This design was run with a modified .lib file in place of the original IHP SG13G2 PDK's. Gate delays, capacitances and power were changed (see the excerpt below), so these are not the results of the original IHP SG13G2. The PDK's .lef, .gds and wire RC files are unchanged.

===== config.mk =====
export PLATFORM = ihp-sg13g2
export DESIGN_NAME = truth_table_scanner
export DESIGN_NICKNAME = d
export VERILOG_FILES = /design/src/rtl/truth_table_scanner_pkg.sv /design/src/rtl/truth_table_scanner_settle_timer.sv /design/src/rtl/truth_table_scanner.sv
export SDC_FILE = /design/constraint.sdc
export NUM_CORES = 1
export LEC_CHECK = 0
export ABC_AREA = 1
export BUFFER_PORTS_ARGS = -buffer_cell sg13g2_buf_2
export CAP_MARGIN = 20
export CORE_AREA = 22 22 96 99
export DETAILED_ROUTE_END_ITERATION = 6
export DIE_AREA = 0 0 118 121
export LIB_FILES = /design/modified/sg13g2_stdcell_typ_1p20V_25C.lib
export PLACE_DENSITY = 0.82
export SLEW_MARGIN = 20
export SYNTH_ARGS = -nofsm -noshare
export SYNTH_HDL_FRONTEND = slang
export SYNTH_SLANG_ARGS = --single-unit

===== constraint.sdc =====
create_clock -name clk -period 1.4 [get_ports clk]
set_clock_uncertainty 0.15 [all_clocks]
set_input_delay 0.28 -clock clk [delete_from_list [all_inputs] [get_ports clk]]
set_output_delay 0.28 -clock clk [all_outputs]
set_load 0.01 [all_outputs]

===== src/rtl/truth_table_scanner_pkg.sv =====
// Shared types and helpers for the truth-table scanner and its settle timer.
package truth_table_pkg;

  localparam int MAX_INPUTS = 6;

  typedef enum logic [1:0] {
    IDLE,
    SETTLE,
    DONE
  } state_e;

  function automatic int table_width(input int n);
    return 1 << n;
  endfunction

endpackage


===== src/rtl/truth_table_scanner_settle_timer.sv =====
// Reloadable down-counter; expire is high once the count has drained to zero.
module settle_timer #(
  parameter int W = 3
) (
  input  logic         clk,
  input  logic         rst,
  input  logic         load,
  input  logic [W-1:0] load_val,
  output logic         expire
);

  logic [W-1:0] cnt_q, cnt_d;

  always_comb begin
    cnt_d = cnt_q;
    if (load)                cnt_d = load_val;
    else if (cnt_q != '0)    cnt_d = cnt_q - W'(1);
  end

  always_ff @(posedge clk) begin
    if (rst) cnt_q <= '0;
    else     cnt_q <= cnt_d;
  end

  assign expire = (cnt_q == '0);

endmodule


===== src/rtl/truth_table_scanner.sv =====
// Walks every input pattern of an N-input function, samples its output after a
// settle time, and compares the assembled truth table against a reference.
module truth_table_scanner
  import truth_table_pkg::*;
#(
  parameter  int N_INPUTS      = 3,
  parameter  int SETTLE_CYCLES = 4,
  localparam int TABLE_W       = table_width(N_INPUTS)
) (
  input  logic                clk,
  input  logic                rst,
  input  logic                start,
  input  logic [TABLE_W-1:0]  expected,
  output logic [N_INPUTS-1:0] stim,
  input  logic                resp,
  output logic                busy,
  output logic                done,
  output logic [TABLE_W-1:0]  table_out,
  output logic                table_valid,
  output logic                match
);

  // One extra index bit keeps the terminal compare from wrapping.
  localparam int IDX_W = N_INPUTS + 1;
  localparam int CNT_W = $clog2(SETTLE_CYCLES + 1);
  localparam logic [IDX_W-1:0] LAST_IDX = IDX_W'(TABLE_W - 1);
  localparam logic [CNT_W-1:0] RELOAD   = CNT_W'(SETTLE_CYCLES - 1);

  state_e             state_q, state_d;
  logic [IDX_W-1:0]   idx_q, idx_d;
  logic [TABLE_W-1:0] table_q, table_d;
  logic [TABLE_W-1:0] exp_q, exp_d;
  logic               busy_q, busy_d;
  logic               valid_q, valid_d;
  logic               match_q, match_d;
  logic               tmr_load, tmr_expire;

  settle_timer #(.W(CNT_W)) u_timer (
    .clk      (clk),
    .rst      (rst),
    .load     (tmr_load),
    .load_val (RELOAD),
    .expire   (tmr_expire)
  );

  always_comb begin
    state_d  = state_q;
    idx_d    = idx_q;
    table_d  = table_q;
    exp_d    = exp_q;
    busy_d   = busy_q;
    valid_d  = valid_q;
    match_d  = match_q;
    tmr_load = 1'b0;
    unique case (state_q)
      IDLE: begin
        if (start) begin
          state_d  = SETTLE;
          idx_d    = '0;
          table_d  = '0;
          exp_d    = expected;
          busy_d   = 1'b1;
          valid_d  = 1'b0;
          match_d  = 1'b0;
          tmr_load = 1'b1;
        end
      end
      SETTLE: begin
        if (tmr_expire) begin
          table_d[idx_q[N_INPUTS-1:0]] = resp;
          if (idx_q == LAST_IDX) begin
            // match is taken from the table including this final sample.
            state_d = DONE;
            busy_d  = 1'b0;
            valid_d = 1'b1;
            match_d = (table_d == exp_q);
          end else begin
            idx_d    = idx_q + IDX_W'(1);
            tmr_load = 1'b1;
          end
        end
      end
      DONE: begin
        state_d = IDLE;
        idx_d   = '0;
      end
      default: state_d = IDLE;
    endcase
  end

  always_ff @(posedge clk) begin
    if (rst) begin
      state_q <= IDLE;
      idx_q   <= '0;
      table_q <= '0;
      exp_q   <= '0;
      busy_q  <= 1'b0;
      valid_q <= 1'b0;
      match_q <= 1'b0;
    end else begin
      state_q <= state_d;
      idx_q   <= idx_d;
      table_q <= table_d;
      exp_q   <= exp_d;
      busy_q  <= busy_d;
      valid_q <= valid_d;
      match_q <= match_d;
    end
  end

  assign stim        = idx_q[N_INPUTS-1:0];
  assign busy        = busy_q;
  assign done        = (state_q == DONE);
  assign table_out   = table_q;
  assign table_valid = valid_q;
  assign match       = match_q;

endmodule


===== ihp-sg13g2_excerpts/config.mk =====
# Excerpt of ihp-sg13g2/config.mk
# The design's config.mk overrides what is set with ?=.
export DONT_USE_CELLS += \
sg13g2_lgcp_1 \
sg13g2_sighold \
sg13g2_slgcp_1 \
sg13g2_dfrbp_2
export IO_PLACER_V ?= Metal2
export IO_PLACER_H ?= Metal3
export CORE_MARGIN ?= 17.5
export PLACE_DENSITY ?= 0.65
export MIN_ROUTING_LAYER    ?= Metal2
export MAX_ROUTING_LAYER    ?= Metal5

===== ihp-sg13g2_excerpts/tech.lef =====
# Excerpt of ihp-sg13g2/lef/sg13g2_tech.lef
LAYER Metal1
  TYPE ROUTING ;
  DIRECTION HORIZONTAL ;
  PITCH 0.42 ;
  WIDTH 0.16 ;
END Metal1
LAYER Metal2
  TYPE ROUTING ;
  DIRECTION VERTICAL ;
  PITCH 0.48 ;
  WIDTH 0.20 ;
END Metal2
LAYER Metal3
  TYPE ROUTING ;
  DIRECTION HORIZONTAL ;
  PITCH 0.42 ;
  WIDTH 0.20 ;
END Metal3
LAYER Metal4
  TYPE ROUTING ;
  DIRECTION VERTICAL ;
  PITCH 0.48 ;
  WIDTH 0.20 ;
END Metal4
LAYER Metal5
  TYPE ROUTING ;
  DIRECTION HORIZONTAL ;
  PITCH 0.42 ;
  WIDTH 0.20 ;
END Metal5
# Excerpt of ihp-sg13g2/lef/sg13g2_stdcell.lef
SITE CoreSite
  CLASS CORE ;
  SIZE 0.48 BY 3.78 ;
END CoreSite

===== ihp-sg13g2_excerpts/setRC.tcl =====
# Excerpt of ihp-sg13g2/setRC.tcl
# kohm/um and pF/um, for estimates until the routed wires are extracted.
set_layer_rc -layer Metal2 -resistance 2.53519E-03 -capacitance 1.69121E-04
set_layer_rc -layer Metal3 -resistance 1.54329E-03 -capacitance 1.82832E-04
set_layer_rc -layer Metal4 -resistance 6.31424E-04 -capacitance 1.66454E-04
set_layer_rc -layer Metal5 -resistance 6.84051E-04 -capacitance 8.57431E-05
set_wire_rc -signal -resistance 2.07259E-03 -capacitance 1.73072E-04
set_wire_rc -clock -resistance 2.48603E-03 -capacitance 1.44812E-04

===== ihp-sg13g2_excerpts/modified/cells.lib =====
/* modified .lib (not the original values) */
/* An excerpt, not the whole library; the values are the modified ones that the flow read. It holds,
   for a selection of cell families, the type with the most instances after synthesis (run 1). It
   also covers part of the worst setup path after layout (run 1). Some of that path's arcs have
   their delay table, with only the index points near the path's slews and loads. Of an arc's
   conditions, only those that set its delay on the path are kept. The other tables are samples, cut
   to their first index points. Other cells, attributes and tables are omitted. */
/* /design/modified/sg13g2_stdcell_typ_1p20V_25C.lib (modified) */
library (sg13g2_stdcell_typ_1p20V_25C) {
  delay_model : table_lookup;
  capacitive_load_unit (1,pf);
  leakage_power_unit : "1pW";
  time_unit : "1ns";
  voltage_unit : "1V";
  nom_voltage : 1.2;
  power_lut_template (POWER_7x7ds1) {
    variable_1 : input_transition_time;
    variable_2 : total_output_net_capacitance;
  }
  lu_table_template (TIMING_DELAY_7x7ds1) {
    variable_1 : input_net_transition;
    variable_2 : total_output_net_capacitance;
  }
  power_lut_template (passive_POWER_7x1ds1) {
    variable_1 : input_transition_time;
  }
  cell (sg13g2_a21o_1) {
    area : 12.7008;
    cell_leakage_power : 177.292;
    pin (X) {
      direction : "output";
      function : "((A1*A2)+B1)";
      timing () {
        related_pin : "A1";
        timing_sense : positive_unate;
        timing_type : combinational;
        cell_rise (TIMING_DELAY_7x7ds1) {
          index_1 ("0.0186, 0.0966");
          index_2 ("0.001, 0.0234");
          values ( \
            "0.064615, 0.121168", \
            "0.0933144, 0.149967" \
          );
        }
      }
    }
    pin (A1) {
      direction : "input";
      capacitance : 0.0026904;
    }
    pin (A2) {
      direction : "input";
      capacitance : 0.00277927;
    }
    pin (B1) {
      direction : "input";
      capacitance : 0.00260531;
    }
  }
  cell (sg13g2_buf_1) {
    area : 7.2576;
    cell_leakage_power : 140.103;
    pin (X) {
      direction : "output";
      function : "A";
      timing () {
        related_pin : "A";
        timing_sense : positive_unate;
        timing_type : combinational;
        cell_rise (TIMING_DELAY_7x7ds1) {
          index_1 ("0.0186, 0.0966");
          index_2 ("0.0234, 0.039");
          values ( \
            "0.0968646, 0.133468", \
            "0.125352, 0.162015" \
          );
        }
      }
    }
    pin (A) {
      direction : "input";
      capacitance : 0.00242183;
    }
  }
  cell (sg13g2_dfrbpq_1) {
    area : 48.9888;
    cell_leakage_power : 484.99;
    pin (Q) {
      direction : "output";
      function : "IQ";
      timing () {
        related_pin : "CLK";
        timing_sense : non_unate;
        timing_type : rising_edge;
        cell_fall (TIMING_DELAY_7x7ds1) {
          index_1 ("0.0186, 0.0966");
          index_2 ("0.001, 0.0234");
          values ( \
            "0.0987424, 0.133836", \
            "0.122812, 0.157986" \
          );
        }
      }
    }
    pin (CLK) {
      direction : "input";
      capacitance : 0.00371137;
      internal_power () {
        rise_power (passive_POWER_7x1ds1) {
          index_1 ("0.0186, 0.0966, 0.174");
          values ( \
            "0.00806416, 0.00778216, 0.00780144" \
          );
        }
      }
    }
    pin (D) {
      direction : "input";
      capacitance : 0.00190229;
    }
    pin (RESET_B) {
      direction : "input";
      capacitance : 0.00681612;
    }
    ff (IQ,IQN) {
      clear : "RESET_B'";
      clocked_on : "CLK";
      next_state : "D";
    }
  }
  cell (sg13g2_inv_1) {
    area : 5.4432;
    cell_leakage_power : 73.7137;
    pin (Y) {
      direction : "output";
      function : "!(A)";
      internal_power () {
        related_pin : "A";
        rise_power (POWER_7x7ds1) {
          index_1 ("0.0186, 0.0966");
          index_2 ("0.001, 0.0234, 0.039");
          values ( \
            "0.000804736, 0.00103484, 0.00103168", \
            "0.000804498, 0.000906751, 0.00094738" \
          );
        }
      }
    }
    pin (A) {
      direction : "input";
      capacitance : 0.00324022;
    }
  }
  cell (sg13g2_inv_2) {
    area : 7.2576;
    pin (Y) {
      direction : "output";
      function : "!(A)";
      timing () {
        related_pin : "A";
        timing_sense : negative_unate;
        timing_type : combinational;
        cell_rise (TIMING_DELAY_7x7ds1) {
          index_1 ("0.0186, 0.0966");
          index_2 ("0.001, 0.0468");
          values ( \
            "0.0100138, 0.0472092", \
            "0.0188516, 0.070961" \
          );
        }
      }
    }
    pin (A) {
      direction : "input";
      capacitance : 0.00641261;
    }
  }
  cell (sg13g2_nand2_1) {
    area : 7.2576;
    cell_leakage_power : 151.929;
    pin (Y) {
      direction : "output";
      function : "!(A*B)";
      internal_power () {
        related_pin : "B";
        rise_power (POWER_7x7ds1) {
          index_1 ("0.0186, 0.0966");
          index_2 ("0.001, 0.0234");
          values ( \
            "0.00159206, 0.00171248", \
            "0.00146756, 0.00160138" \
          );
        }
      }
    }
    pin (A) {
      direction : "input";
      capacitance : 0.00285707;
    }
    pin (B) {
      direction : "input";
      capacitance : 0.00294834;
    }
  }
  cell (sg13g2_nand2_2) {
    area : 10.8864;
    pin (Y) {
      direction : "output";
      function : "!(A*B)";
      timing () {
        related_pin : "A";
        timing_sense : negative_unate;
        timing_type : combinational;
        cell_fall (TIMING_DELAY_7x7ds1) {
          index_1 ("0.0186, 0.0966, 0.174");
          index_2 ("0.001, 0.0468");
          values ( \
            "0.0163778, 0.0758073", \
            "0.0287119, 0.100232", \
            "0.035671, 0.121447" \
          );
        }
      }
    }
    pin (A) {
      direction : "input";
      capacitance : 0.0055357;
    }
    pin (B) {
      direction : "input";
      capacitance : 0.005656;
    }
  }
  cell (sg13g2_nor2_1) {
    area : 7.2576;
    cell_leakage_power : 142.628;
    pin (Y) {
      direction : "output";
      function : "!(A+B)";
      timing () {
        related_pin : "A";
        timing_sense : negative_unate;
        timing_type : combinational;
        cell_rise (TIMING_DELAY_7x7ds1) {
          index_1 ("0.0186, 0.0966, 0.174");
          index_2 ("0.001, 0.0234, 0.039");
          values ( \
            "0.0369142, 0.152167, 0.231172", \
            "0.0577373, 0.179555, 0.258826", \
            "0.0690518, 0.203452, 0.283735" \
          );
        }
      }
    }
    pin (A) {
      direction : "input";
      capacitance : 0.00337515;
    }
    pin (B) {
      direction : "input";
      capacitance : 0.00324016;
    }
  }
  cell (sg13g2_o21ai_1) {
    area : 9.072;
    cell_leakage_power : 222.886;
    pin (Y) {
      direction : "output";
      function : "!((A1+A2)*B1)";
      timing () {
        related_pin : "B1";
        timing_sense : negative_unate;
        timing_type : combinational;
        when : "(!A1 * A2)";
        cell_rise (TIMING_DELAY_7x7ds1) {
          index_1 ("0.0186, 0.0966");
          index_2 ("0.001, 0.0234");
          values ( \
            "0.0243765, 0.0965926", \
            "0.0464926, 0.136948" \
          );
        }
      }
    }
    pin (A1) {
      direction : "input";
      capacitance : 0.00343898;
    }
    pin (A2) {
      direction : "input";
      capacitance : 0.00340741;
    }
    pin (B1) {
      direction : "input";
      capacitance : 0.00327382;
    }
  }
  cell (sg13g2_tiehi) {
    area : 7.2576;
    cell_leakage_power : 76.6473;
    pin (L_HI) {
      direction : "output";
      function : "1";
    }
  }
  cell (sg13g2_xnor2_1) {
    area : 14.5152;
    cell_leakage_power : 282.412;
    pin (Y) {
      direction : "output";
      function : "!(A^B)";
      timing () {
        related_pin : "A";
        timing_sense : non_unate;
        timing_type : combinational;
        cell_rise (TIMING_DELAY_7x7ds1) {
          index_1 ("0.0186, 0.0966, 0.174");
          index_2 ("0.001, 0.0234, 0.039");
          values ( \
            "0.0288299, 0.0987999, 0.146464", \
            "0.043427, 0.115849, 0.163706", \
            "0.052495, 0.130575, 0.178845" \
          );
        }
      }
    }
    pin (A) {
      direction : "input";
      capacitance : 0.00590288;
    }
    pin (B) {
      direction : "input";
      capacitance : 0.00534273;
    }
  }
}

(results with the modified .lib)
After elaboration in Yosys (flattened, before gate mapping)
Cells that the tools add are included.
Storage, ports and cells
  flip-flop bits (word level): 28
  input port bits: 12
  logic and storage cells: 65
Cells by class
  add/sub/neg operators: 2
  order comparisons: 2
  equality and inequality tests: 8
  multiplexer cells: 31
  reductions and logical operators: 13
Operator list (count)
  two-way mux 8 bit: 2
  one-hot mux 8 bit (2 select lines): 1
  two-way mux 1 bit: 12
  two-way mux 4 bit: 3
  one-hot mux 4 bit (3 select lines): 1
  two-way mux 2 bit: 5
  bitwise mux 8 bit: 1
  equality test 8 bit: 1
  != test 2 bit, second input constant: 4
  one-hot mux 1 bit (2 select lines): 4
  AND reduction 4 bit: 2
  AND reduction 3 bit: 2
  nonzero test 3 bit: 2
  adder 4 x 1 -> 4 bit, second input constant: 1
  equality test 4 x 3 -> 1 bit, second input constant: 1
  < comparator 3 x 4 -> 1 bit, second input constant: 1
  one-hot mux 2 bit (2 select lines): 1
  nonzero test 2 bit: 2
  demux 1 bit (select 3 bit): 1
  greater-or-equal comparator 3 x 1 -> 1 bit, second input constant: 1
  zero test 3 bit: 1
  subtractor 3 x 1 -> 3 bit, second input constant: 1
  equality test 2 x 1 -> 1 bit, second input constant: 1
  equality test 2 bit, second input constant: 1
  other kinds (4): 4

Depth between registers and ports, before layout
Gate-level depths: netlist (run 1).
  depth after elaboration: 9
  gate-level depth with buffers: 15
  mapped depth without buffers: 14

Modules after synthesis
Synthesis (run 1) repeated with hierarchy kept, for this count alone.
Second synthesis, totals
  cell total of the unflattened synthesis: 254
  area total of the unflattened synthesis: 3216.9 sq um
Modules (own cells, without submodules)
  truth_table_scanner: instances 1, cells each 226, area each 2877.6 sq um, sequential area each 1224.7 sq um
  settle_timer: instances 1, cells each 28, area each 339.3 sq um, sequential area each 147.0 sq um

Worst setup path before layout (run 1)
Ideal clock, no wire load.
  kind: input port to flip-flop
  start point: input port start
  end point: register exp_q[5]
  setup time: 72 ps
  arrival: 676 ps
  data required time: 1178 ps
  path slack: 502 ps
  cell stages on the path: 12
  cells stage by stage: nand3b_1 -> nand2_2 -> inv_4 -> nand2_2 -> inv_2 -> nand2_2 -> inv_4 -> buf_16 -> nand2_2 -> o21ai_1 -> nand2_1 -> inv_1
On the way
  cells in the longest elaborated chain, start to end: 1
Ends and longest elaborated chain
  start, declared: RTL line truth_table_scanner.sv:12  | input logic start,
  AND reduction 2 bit (no source line)
  end signal, assigned: RTL line truth_table_scanner.sv:104  | exp_q <= exp_d;
  end, declared: RTL line truth_table_scanner.sv:32  | logic [TABLE_W-1:0] exp_q, exp_d;
Every way passes these cells.
A chain may end at the register's enable or synchronous reset.

Use of the excerpt's cells after synthesis (run 1)
Instances and area
  nand2_1: count 80, area 580.6 sq um
  inv_1: count 60, area 326.6 sq um
  dfrbpq_1: count 28, area 1371.7 sq um
  o21ai_1: count 17, area 154.2 sq um
  nand2_2: count 9, area 98.0 sq um
  inv_2: count 8, area 58.1 sq um
  xnor2_1: count 4, area 58.1 sq um
  buf_1: count 4, area 29.0 sq um
  a21o_1: count 3, area 38.1 sq um
  nor2_1: count 2, area 14.5 sq um
  tiehi: count 1, area 7.3 sq um
  other types (10): count 45, area 479.0 sq um
  total: count 261, area 3215.1 sq um

Slew, load and delay along the final worst setup path (run 1)
Extracted parasitics: loads include the wires, and delays are computed at the effective capacitance, not at the whole load.
Launch
  kind: flip-flop to flip-flop
  clock arrival at the launching flip-flop: 0.1668 ns
Arcs
  dfrbpq_1: arc CLK->Q, transitions rise->fall, input wire delay 0.0000 ns, input slew 0.0456 ns, fanout 3, load capacitance 0.0150 pF, arc delay 0.1290 ns
  inv_2: arc A->Y, transitions fall->rise, input wire delay 0.0002 ns, input slew 0.0347 ns, fanout 2, load capacitance 0.0078 pF, arc delay 0.0178 ns
  nand3b_1: arc C->Y, transitions rise->fall, input wire delay 0.0000 ns, input slew 0.0142 ns, fanout 2, load capacitance 0.0148 pF, arc delay 0.0840 ns
  nand2_2: arc A->Y, transitions fall->rise, input wire delay 0.0002 ns, input slew 0.0844 ns, fanout 2, load capacitance 0.0108 pF, arc delay 0.0322 ns
  nand2_2: arc A->Y, transitions rise->fall, input wire delay 0.0001 ns, input slew 0.0253 ns, fanout 1, load capacitance 0.0134 pF, arc delay 0.0338 ns
  inv_4: arc A->Y, transitions fall->rise, input wire delay 0.0001 ns, input slew 0.0300 ns, fanout 4, load capacitance 0.0206 pF, arc delay 0.0190 ns
  nand2_2: arc A->Y, transitions rise->fall, input wire delay 0.0001 ns, input slew 0.0165 ns, fanout 2, load capacitance 0.0103 pF, arc delay 0.0281 ns
  inv_2: arc A->Y, transitions fall->rise, input wire delay 0.0001 ns, input slew 0.0244 ns, fanout 2, load capacitance 0.0115 pF, arc delay 0.0194 ns
  nand2_2: arc A->Y, transitions rise->fall, input wire delay 0.0001 ns, input slew 0.0171 ns, fanout 6, load capacitance 0.0382 pF, arc delay 0.0637 ns
  inv_4: arc A->Y, transitions fall->rise, input wire delay 0.0008 ns, input slew 0.0716 ns, fanout 6, load capacitance 0.0231 pF, arc delay 0.0263 ns
  buf_1: arc A->X, transitions rise->rise, input wire delay 0.0003 ns, input slew 0.0216 ns, fanout 7, load capacitance 0.0336 pF, arc delay 0.1215 ns
  nand2_2: arc A->Y, transitions rise->fall, input wire delay 0.0006 ns, input slew 0.1196 ns, fanout 1, load capacitance 0.0056 pF, arc delay 0.0383 ns
  o21ai_1: arc B1->Y, transitions fall->rise, input wire delay 0.0000 ns, input slew 0.0271 ns, fanout 1, load capacitance 0.0068 pF, arc delay 0.0459 ns
  nand2_1: arc A->Y, transitions rise->fall, input wire delay 0.0001 ns, input slew 0.0996 ns, fanout 1, load capacitance 0.0037 pF, arc delay 0.0397 ns
  inv_1: arc A->Y, transitions fall->rise, input wire delay 0.0000 ns, input slew 0.0279 ns, fanout 1, load capacitance 0.0040 pF, arc delay 0.0179 ns
At the end point
  arrival: 0.8860 ns
  data required time: 1.3465 ns
  path slack: 0.4605 ns

(results with the modified .lib)
==> results of run 1 <==
==> cells by family (layout without fill, tap and decap cells) <==
kind of cell	count (synthesis)	after routing
other	1	28
AOI/OAI and AO/OA	21	21
buffers and inverters	78	110
and+or+nand+nor	129	129
DFF	28	28
xor gates and xnor gates	4	4
==> flip-flops by register name, summed over array words and instances, names as in the netlist <==
name / count
exp_q: 8
idx_q: 4
u_timer.cnt_q: 3
state_q: 2
match: 1
table_out: 8
table_valid: 1
busy: 1
==> Yosys cell counts (2+ instances only) <==
cell      instances
inv_2             8
nand4_1           6
dfrbpq_1         28
nor2_1            2
inv_1            60
nand2b_1          3
buf_1             4
nand3b_1          2
buf_4             2
o21ai_1          17
nand2_1          80
a21o_1            3
xnor2_1           4
inv_4             2
nand3_1          26
nand2_2           9
==> worst reg2reg max path, stage delays in order (launching register included) <==
cell,delay (ps)
dfrbpq_1,130
inv_2,20
nand3b_1,80
nand2_2,30
nand2_2,30
inv_4,20
nand2_2,30
inv_2,20
nand2_2,60
inv_4,30
buf_1,120
nand2_2,40
o21ai_1,50
nand2_1,40
inv_1,20
==> final cells by class <==
class,count,area share [%]
repair buffers,35,8.20
multi-input cells,154,35.9
inverters,70,11.1
flip-flops and latches,28,37.4
tie cells,28,5.53
clock buffers,5,1.98
==> layer usage <==
metal | global-route usage [%] | vias up | share of wire [%]
Metal5 | 0 | - | 0
Metal2 | 15.5 | 637 | 57
Metal4 | 0 | 0 | 1.7
Metal3 | 8.13 | 32 | 41
Metal1 | - | 892 | -
==> per-stage QoR <==
| stage | power, mW | std cells | cell area (sq um) |
|---|---|---|---|
| 2_1_floorplan | 1.95 | 288 | 3410 |
| 3_3_place_gp | 2.13 | 315 | 3600 |
| 3_5_place_dp | 2.18 | 315 | 3600 |
| 4_1_cts | 2.45 | 320 | 3670 |
| 5_1_grt | 2.66 | 320 | 3670 |
| 6_report | 2.44 | 320 | 3670 |
==> worst paths after layout <==
kind                            cells after the start  slack [ps]        to              from
worst min register to register                      2          20  idx_q[3]          idx_q[3]
worst max register to register                     14         460  exp_q[5]  u_timer.cnt_q[0]
worst max-delay path                               14         460  exp_q[5]  u_timer.cnt_q[0]
worst min-delay path                                2          20  idx_q[3]          idx_q[3]
==> power groups by stage <==
| stage | clock network [mW] | registers, mW | logic, mW |
|---|---|---|---|
| after floorplan | 0 | 1.08 | 0.876 |
| after global placement | 0 | 1.09 | 1.04 |
| final | 0.264 | 1.09 | 1.09 |
| after CTS | 0.275 | 1.09 | 1.08 |
| after detailed placement | 0 | 1.10 | 1.08 |
| after global routing | 0.297 | 1.10 | 1.26 |
==> run_results.csv, run 1 <==
group,metric,value,unit
status,run_status,"complete, no violations",
placed_design,port_buffers,26,
sta,drv_fanout,0,
clocking,cts_setup_buffers,0,
clocking,cts_hold_buf,0,
sta,final-hold-violation-count,0,
clocking,cts_buffers,5,
cells_and_area,nets,334,
clocking,root_buffer,"buf_4",
sta,tightest_slew,151,ps
synth,yosysTopAreaCellShare,42.7,%
sta,fin_hold_ws,20.0,ps
floorplan,tap-cell-count,0,
synth,yosysWarnings,1,
critical_path,critical_path.top_delay_family,"simple AND/OR/NAND/NOR gates",
critical_path,path_class,"register to register",
power,clkPwrFrac,10.8,%
sta,period_share,67.1,%
critical_path,cp-start-kind,"register",
drt,drt-metal2-wl,3160,um
global_routing,gr-total-overflow,0,
sta,setup-violations-final,0,
sta,report.final.slew_viol_count,0,
cells_and_area,seq_area,1370,sq um
power,seqPwrFrac,44.5,%
cells_and_area,diodes,0,
sta,setup_tns,0,ps
critical_path,slowest_stage,"dfrbpq_1",
power,leakage,177,nW
critical_path,cp_data_required_time,1350,ps
cells_and_area,fillers,311,
floorplan,die_area,14300,sq um
power,p_int,1.36,mW
placed_design,gp_congestion,0.501,
clocking,cts.clk_slew.worst_paths,50,ps
drt,drc,0,
critical_path,cp_max_fo,7,
min_path,worst_hold_path_type,"register to register",
drt,ant_nets,0,
placed_design,post-dp-hpwl,4550,um
floorplan,ios,27,
cells_and_area,drive_gt1_share,15.9,%
clocking,cts-htree-levels,2,
synth,syn_area_per_cell,12.3,sq um
placed_design,dpl_worst_slack,357,ps
global_routing,grt_pass1_wl,8940,um
synth,synth_area_leaders,"dfrbpq_1 (43%), nand2_1 (18%), inv_1 (10%), nand3_1 (7.3%), o21ai_1 (4.8%)",
critical_path,crit_top_cell,"nand2_2",
synth,muxShareOfSynthArea,0,%
clocking,tritoncts,"done",
power,power_frac_comb,44.7,%
power,ir_drop,12.1,mV
cells_and_area,finish.utilization,65.7,%
floorplan,die_w,118,um
power,switching_share,44.2,%
global_routing,antenna_found_initial,0,
drt,routedWlPerCell,17.2,um
clocking,clk_latency,170,ps
drt,dr_total_vias,1561,
synth,synthesis.instances,261,
synth,synth-seq-area-share,42.7,%
critical_path,cp.arrival,890,ps
clocking,cts.sinks,28,
critical_path,endpoint_kind,"register",
cells_and_area,area_delta_synth_final,14.2,%
drt,wl_metal3,2240,um
cells_and_area,layout_common_cells,"nand2_1 (80), inv_1 (60), dfrbpq_1 (28), tiehi (28)",
synth,synth_compound_area_share,6.26,%
power,power_density,664,nW/um^2
sta,period_needed,940,ps
sta,grt_setup_unrepaired,"false",
drt,wl,5490,um
synth,ys_ff_latch,28,
floorplan,core,5590,sq um
power,p_switching,1.08,mW
drt,drtPass1Iterations,4,
synth,yosys.area_share.simple,32.9,%
floorplan,die_h,121,um
global_routing,grt_use_total,5.63,%
synth,synth.distinct_cells,21,
clocking,clock_path_buffers,2,
synth,synthesis.area,3220,sq um
sta,max_freq,1060,MHz
global_routing,grt_max_degree,9,
critical_path,cp_slowest_stage_delay,130,ps
sta,setup_slack,460,ps
synth,synth_xor_area_share,1.81,%
synth,yosys.area.top_type,"dfrbpq_1",
cells_and_area,multi_input_area,1320,sq um
job,maxCapViolCount,0,
synth,synth_comb_area_leader,"simple AND/OR/NAND/NOR gates",
critical_path,cp_cell_sequence,"inv_2 > nand3b_1 > nand2_2 > nand2_2 > inv_4 > nand2_2 > inv_2 > nand2_2 > inv_4 > buf_1 > nand2_2 > o21ai_1 > nand2_1 > inv_1",
floorplan,rows,20,
drt,vias_per_cell,4.88,
synth,synth_ff_type,"dfrbpq_1",
critical_path,crit_buf_inv,6,
floorplan,start_util,57.5,%
sta,relSlewSlack,94.0,%
drt,wl_metal4,96,um
global_routing,grt_pass1_vias,1556,
clocking,cts_resized,0,
cells_and_area,final_common_cell,"nand2_1",
drt,drt_iter0_markers,58,
Power figures use the tool's default switching activity.
==> run 2, diff against run 1 <==
--- a/config.mk
+++ b/config.mk
@@ -8,11 +8,11 @@
 export ABC_AREA = 1
 export BUFFER_PORTS_ARGS = -buffer_cell sg13g2_buf_2
 export CAP_MARGIN = 20
-export CORE_AREA = 22 22 96 99
+export CORE_AREA = 22 22 102 105
 export DETAILED_ROUTE_END_ITERATION = 6
-export DIE_AREA = 0 0 118 121
+export DIE_AREA = 0 0 124 127
 export LIB_FILES = /design/modified/sg13g2_stdcell_typ_1p20V_25C.lib
-export PLACE_DENSITY = 0.82
+export PLACE_DENSITY = 0.74
 export SLEW_MARGIN = 20
 export SYNTH_ARGS = -nofsm -noshare
 export SYNTH_HDL_FRONTEND = slang
==> constraint.sdc (replaced) <==
create_clock -name clk -period 0.8 [get_ports clk]
set_clock_uncertainty 0.15 [all_clocks]
set_input_delay 0.16 -clock clk [delete_from_list [all_inputs] [get_ports clk]]
set_output_delay 0.16 -clock clk [all_outputs]
set_load 0.01 [all_outputs]
(results with the modified .lib)
==> run_results.csv, run 2 (synthesized netlist as in run 1, its figures left out) <==
group,metric,value,unit
status,run_status,"finished, violations left",
status,violations,"setup timing",
global_routing,gr-total-overflow,0,
drt,drtPass1Iterations,4,
critical_path,slowest_stage,"dfrbpq_2",
cells_and_area,final_cell_area,4500,sq um
placed_design,port_buffers,26,
power,finalPower,5.14,mW
global_routing,antenna_found_initial,0,
sta,period_share,105,%
floorplan,core,6330,sq um
power,power_density,1140,nW/um^2
critical_path,path_class,"register to register",
sta,setup_slack,-40.9,ps
sta,final-hold-violation-count,0,
floorplan,die_w,124,um
job,maxCapViolCount,0,
sta,report.final.slew_viol_count,0,
critical_path,cp-start-kind,"register",
critical_path,cp-startpoint,"u_timer.cnt_q[1]",
critical_path,regToRegStartpoint,"u_timer.cnt_q[1]",
drt,ant_nets,0,
critical_path,crit_end,"exp_q[1]",
floorplan,rows,21,
critical_path,endpoint_kind,"register",
clocking,cts-htree-levels,2,
floorplan,start_util,50.8,%
sta,relSlewSlack,94.0,%
sta,max_freq,1190,MHz
global_routing,grt_pass1_vias,1741,
power,leakage,190,nW
critical_path,cp.arrival,790,ps
critical_path,cp_cell_sequence,"inv_2 > nand3b_1 > nand2_2 > nand2_2 > inv_4 > nand2_2 > inv_2 > nand2_2 > inv_4 > buf_8 > nand2_2 > o21ai_1 > nand2_1 > inv_1",
cells_and_area,layout_common_cells,"nand2_1 (62), inv_1 (53), buf_1 (49), buf_2 (31), tiehi (28)",
sta,period_needed,841,ps
cells_and_area,final_common_cell,"nand2_1",
power,ir_drop,12.2,mV
global_routing,grt_pass1_wl,10300,um
sta,setup-violations-final,21,
drt,wl,6610,um
drt,vias_per_cell,4.61,
floorplan,die_h,127,um
cells_and_area,nets,399,
global_routing,grt_use_total,5.82,%
clocking,clock_path_buffers,2,
critical_path,cp_data_required_time,750,ps
drt,drc,0,
critical_path,cp_max_fo,7,
drt,routedWlPerCell,17.2,um
floorplan,die_area,15700,sq um
drt,dr_total_vias,1774,
critical_path,cp_slowest_stage_delay,120,ps
cells_and_area,diodes,0,
clocking,tritoncts,"done",
critical_path,crit_top_cell,"nand2_2",
min_path,worst_hold_path_type,"register to register",
sta,drv_fanout,0,
drt,drt_iter0_markers,95,
clocking,cts.sinks,28,
placed_design,post-dp-hpwl,4740,um
clocking,cts.clk_slew.worst_paths,40,ps
global_routing,grt_max_degree,9,
critical_path,reg2reg_depth,14,
placed_design,post_dp_cell_area,3930,sq um
sta,grt_setup_unrepaired,"true",
cells_and_area,drive_gt1_share,25.7,%
floorplan,tap-cell-count,0,
clocking,clk_latency,170,ps
critical_path,regToRegSetupSlack,-40,ps
clocking,cts_buffers,5,
sta,tightest_slew,151,ps
floorplan,ios,27,
placed_design,gp_congestion,0.479,
cells_and_area,area_delta_synth_final,39.8,%
critical_path,r2r_end,"exp_q[1]",
clocking,root_buffer,"buf_4",
run 2: changes by cell type in the layout (fill, tap and decap cells not counted), moves of 5 or more:
cell / before / now
inv_1: 60 / 53
buf_8: 0 / 8
dlygate4sd3_1: 0 / 11
dfrbpq_2: 0 / 7
nand2_1: 80 / 62
nand2_2: 9 / 27
buf_2: 26 / 31
dfrbpq_1: 28 / 21
buf_1: 9 / 49
inv_2: 8 / 13
run 2: how the worst min path moves through the flow:
| stage | end | from | depth (start not counted) |
|---|---|---|---|
| finish | u_timer.cnt_q[2] | u_timer.cnt_q[2] | 2 |
| global route | idx_q[3] | idx_q[3] | 2 |
| CTS | u_timer.cnt_q[2] | u_timer.cnt_q[2] | 2 |
| detailed placement | u_timer.cnt_q[2] | u_timer.cnt_q[2] | 2 |
| global placement | idx_q[3] | idx_q[3] | 2 |
| floorplan | u_timer.cnt_q[2] | u_timer.cnt_q[2] | 2 |
run 2: layout make-up:
class | count | area (sq um)
inverter | 70 | 426
multi-input combinational | 154 | 1390
timing repair buffer | 100 | 1020
tie | 28 | 203
clock buffer | 5 | 72.6
sequential | 28 | 1380
fill | 318 | 1830
run 2: power breakdown:
part / switching [mW] / internal, mW / total [mW]
Clock: 0.345 / 0.126 / 0.471
Sequential: 0.187 / 1.76 / 1.95
Combinational: 1.76 / 0.963 / 2.72
run 2: critical path: cells and delay by family, from the launching register on:
kind / cells / cell delay, ps
AO/OA/AOI/OAI: 1 / 30
flip-flops: 1 / 120
AND/OR/NAND/NOR: 7 / 290
buffers and inverters: 6 / 170
run 2: stage by stage:
step           TNS, ps  instances  hold WS [ps]  setup WS [ps]  utilization [%]
2_1_floorplan        0        288          5.20           14.2                -
3_3_place_gp      -309        350          13.2          -39.4             62.2
3_5_place_dp      -509        350          13.9          -59.5             62.2
4_1_cts           -178        375          22.4          -23.4             67.7
5_1_grt          -1920        385          31.0           -105             71.1
6_report          -559        385          19.9          -40.9             71.1
run 2: repair_timing:
item	4_1_cts	5_1_grt
pin swaps	3	13
setup buffers	9	11
hold endpoints to repair	12	0
gates resized for setup	12	35
endpoints found under the setup margin	22	29
gates cloned	0	0
hold buffers	11	0
run 2: metal layers:
metal	routed length, um	vias up	GRT usage [%]
Metal4	350	0	0
Metal5	0	-	0
Metal3	2390	56	7.95
Metal2	3860	702	16.6
Metal1	-	1016	-
==> run 3, diff against run 2 <==
--- a/config.mk
+++ b/config.mk
@@ -13,6 +13,7 @@
 export DIE_AREA = 0 0 124 127
 export LIB_FILES = /design/modified/sg13g2_stdcell_typ_1p20V_25C.lib
 export PLACE_DENSITY = 0.74
+export SKIP_LAST_GASP = 1
 export SLEW_MARGIN = 20
 export SYNTH_ARGS = -nofsm -noshare
 export SYNTH_HDL_FRONTEND = slang
(results with the modified .lib)
==> run_results.csv, run 3 (synthesized netlist as in run 1, its figures left out) <==
group,metric,value,unit
critical_path,cp_cell_sequence,"inv_2 > nand3b_1 > nand2_2 > nand2_2 > inv_4 > nand2_2 > inv_2 > nand2_2 > inv_4 > buf_8 > nand2_2 > o21ai_1 > nand2_1 > inv_1",
floorplan,rows,21,
placed_design,gp_congestion,0.479,
global_routing,grt_use_total,5.82,%
global_routing,gr-total-overflow,0,
sta,max_freq,1190,MHz
cells_and_area,layout_common_cells,"nand2_1 (62), inv_1 (53), buf_1 (49), buf_2 (31), tiehi (28)",
critical_path,cp_data_required_time,750,ps
critical_path,cp_slowest_stage_delay,120,ps
cells_and_area,area_delta_synth_final,39.8,%
global_routing,grt_pass1_wl,10300,um
power,leakage,190,nW
clocking,cts.sinks,28,
floorplan,die_w,124,um
critical_path,crit_top_cell,"nand2_2",
clocking,cts-htree-levels,2,
power,ir_drop,12.2,mV
critical_path,path_class,"register to register",
placed_design,post-dp-hpwl,4740,um
clocking,root_buffer,"buf_4",
sta,setup_tns,-573,ps
sta,setup-violations-final,21,
status,run_status,"finished, violations left",
critical_path,cp-start-kind,"register",
critical_path,cp_max_fo,7,
drt,vias_per_cell,4.61,
drt,ant_nets,0,
sta,setup_slack,-40.9,ps
clocking,cts.clk_slew.worst_paths,40,ps
floorplan,core,6330,sq um
floorplan,tap-cell-count,0,
cells_and_area,diodes,0,
sta,period_needed,841,ps
sta,drv_fanout,0,
critical_path,reg2reg_depth,14,
placed_design,port_buffers,26,
floorplan,die_h,127,um
min_path,worst_hold_path_type,"register to register",
sta,relSlewSlack,94.0,%
power,power_density,1140,nW/um^2
sta,period_share,105,%
drt,drtPass1Iterations,4,
global_routing,antenna_found_initial,0,
floorplan,ios,27,
clocking,clk_latency,170,ps
sta,report.final.slew_viol_count,0,
floorplan,start_util,50.8,%
critical_path,endpoint_kind,"register",
global_routing,grt_max_degree,9,
drt,wl,6600,um
clocking,tritoncts,"done",
cells_and_area,final_common_cell,"nand2_1",
drt,routedWlPerCell,17.1,um
clocking,clock_path_buffers,2,
drt,dr_total_vias,1773,
cells_and_area,nets,399,
sta,final-hold-violation-count,0,
critical_path,slowest_stage,"dfrbpq_2",
min_path,holdPathStages,2,
critical_path,cp.arrival,790,ps
drt,drc,0,
global_routing,grt_pass1_vias,1741,
status,violations,"setup timing",
clocking,cts_buffers,5,
drt,drt_iter0_markers,103,
sta,grt_setup_unrepaired,"true",
sta,tightest_slew,151,ps
cells_and_area,drive_gt1_share,25.7,%
job,maxCapViolCount,0,
power,finalPower,5.14,mW
floorplan,die_area,15700,sq um
-- run 3: path summary, 6_finish.rpt --
path	start	to	slack (ps)
worst max-delay path	u_timer.cnt_q[1]	exp_q[1]	-40
worst min-delay path	u_timer.cnt_q[2]	u_timer.cnt_q[2]	20
worst max register to register	u_timer.cnt_q[1]	exp_q[1]	-40
worst min register to register	u_timer.cnt_q[2]	u_timer.cnt_q[2]	20
-- run 3: routing by layer --
| metal | wire length, um | global-route usage (%) |
|---|---|---|
| Metal4 | 365 | 0 |
| Metal5 | 0 | 0 |
| Metal2 | 3850 | 16.6 |
| Metal3 | 2380 | 7.95 |
-- run 3: area by class of cell --
cell class,count,area [sq um]
Clock buffer,5,72.6
Fill cell,318,1830
Inverter,70,426
Multi-Input combinational cell,154,1390
Sequential cell,28,1380
Tie cell,28,203
Timing Repair Buffer,100,1020
-- run 3: critical path: cells and delay by family (launching register included) --
kind	cells	cell delay (ps)
simple gates	7	290
buf+inv	6	170
flops	1	120
compound gates	1	30
-- run 3: timing repair --
action                                  in CTS  in global routing
gates resized for setup                     12                 35
setup buffers                                9                 11
endpoints found under the setup margin      22                 29
hold buffers                                11                  0
pin swaps                                    3                 13
endpoints found under the hold margin       12                  0
-- run 3: where the power goes --
part	total [mW]	switching, mW	internal, mW
logic	2.72	1.76	0.963
registers	1.95	0.187	1.76
clock network	0.470	0.344	0.126
-- run 3: through the flow --
step | std cells | worst slack (ps) | utilization [%] | area [sq um] | hold slack, ps
floorplan | 288 | 14.2 | - | 3410 | 5.20
global placement | 350 | -39.4 | 62.2 | 3930 | 13.2
detailed placement | 350 | -59.5 | 62.2 | 3930 | 13.9
CTS | 375 | -23.4 | 67.7 | 4280 | 22.4
global route | 385 | -105 | 71.1 | 4500 | 31.0
finish | 385 | -40.9 | 71.1 | 4500 | 19.9
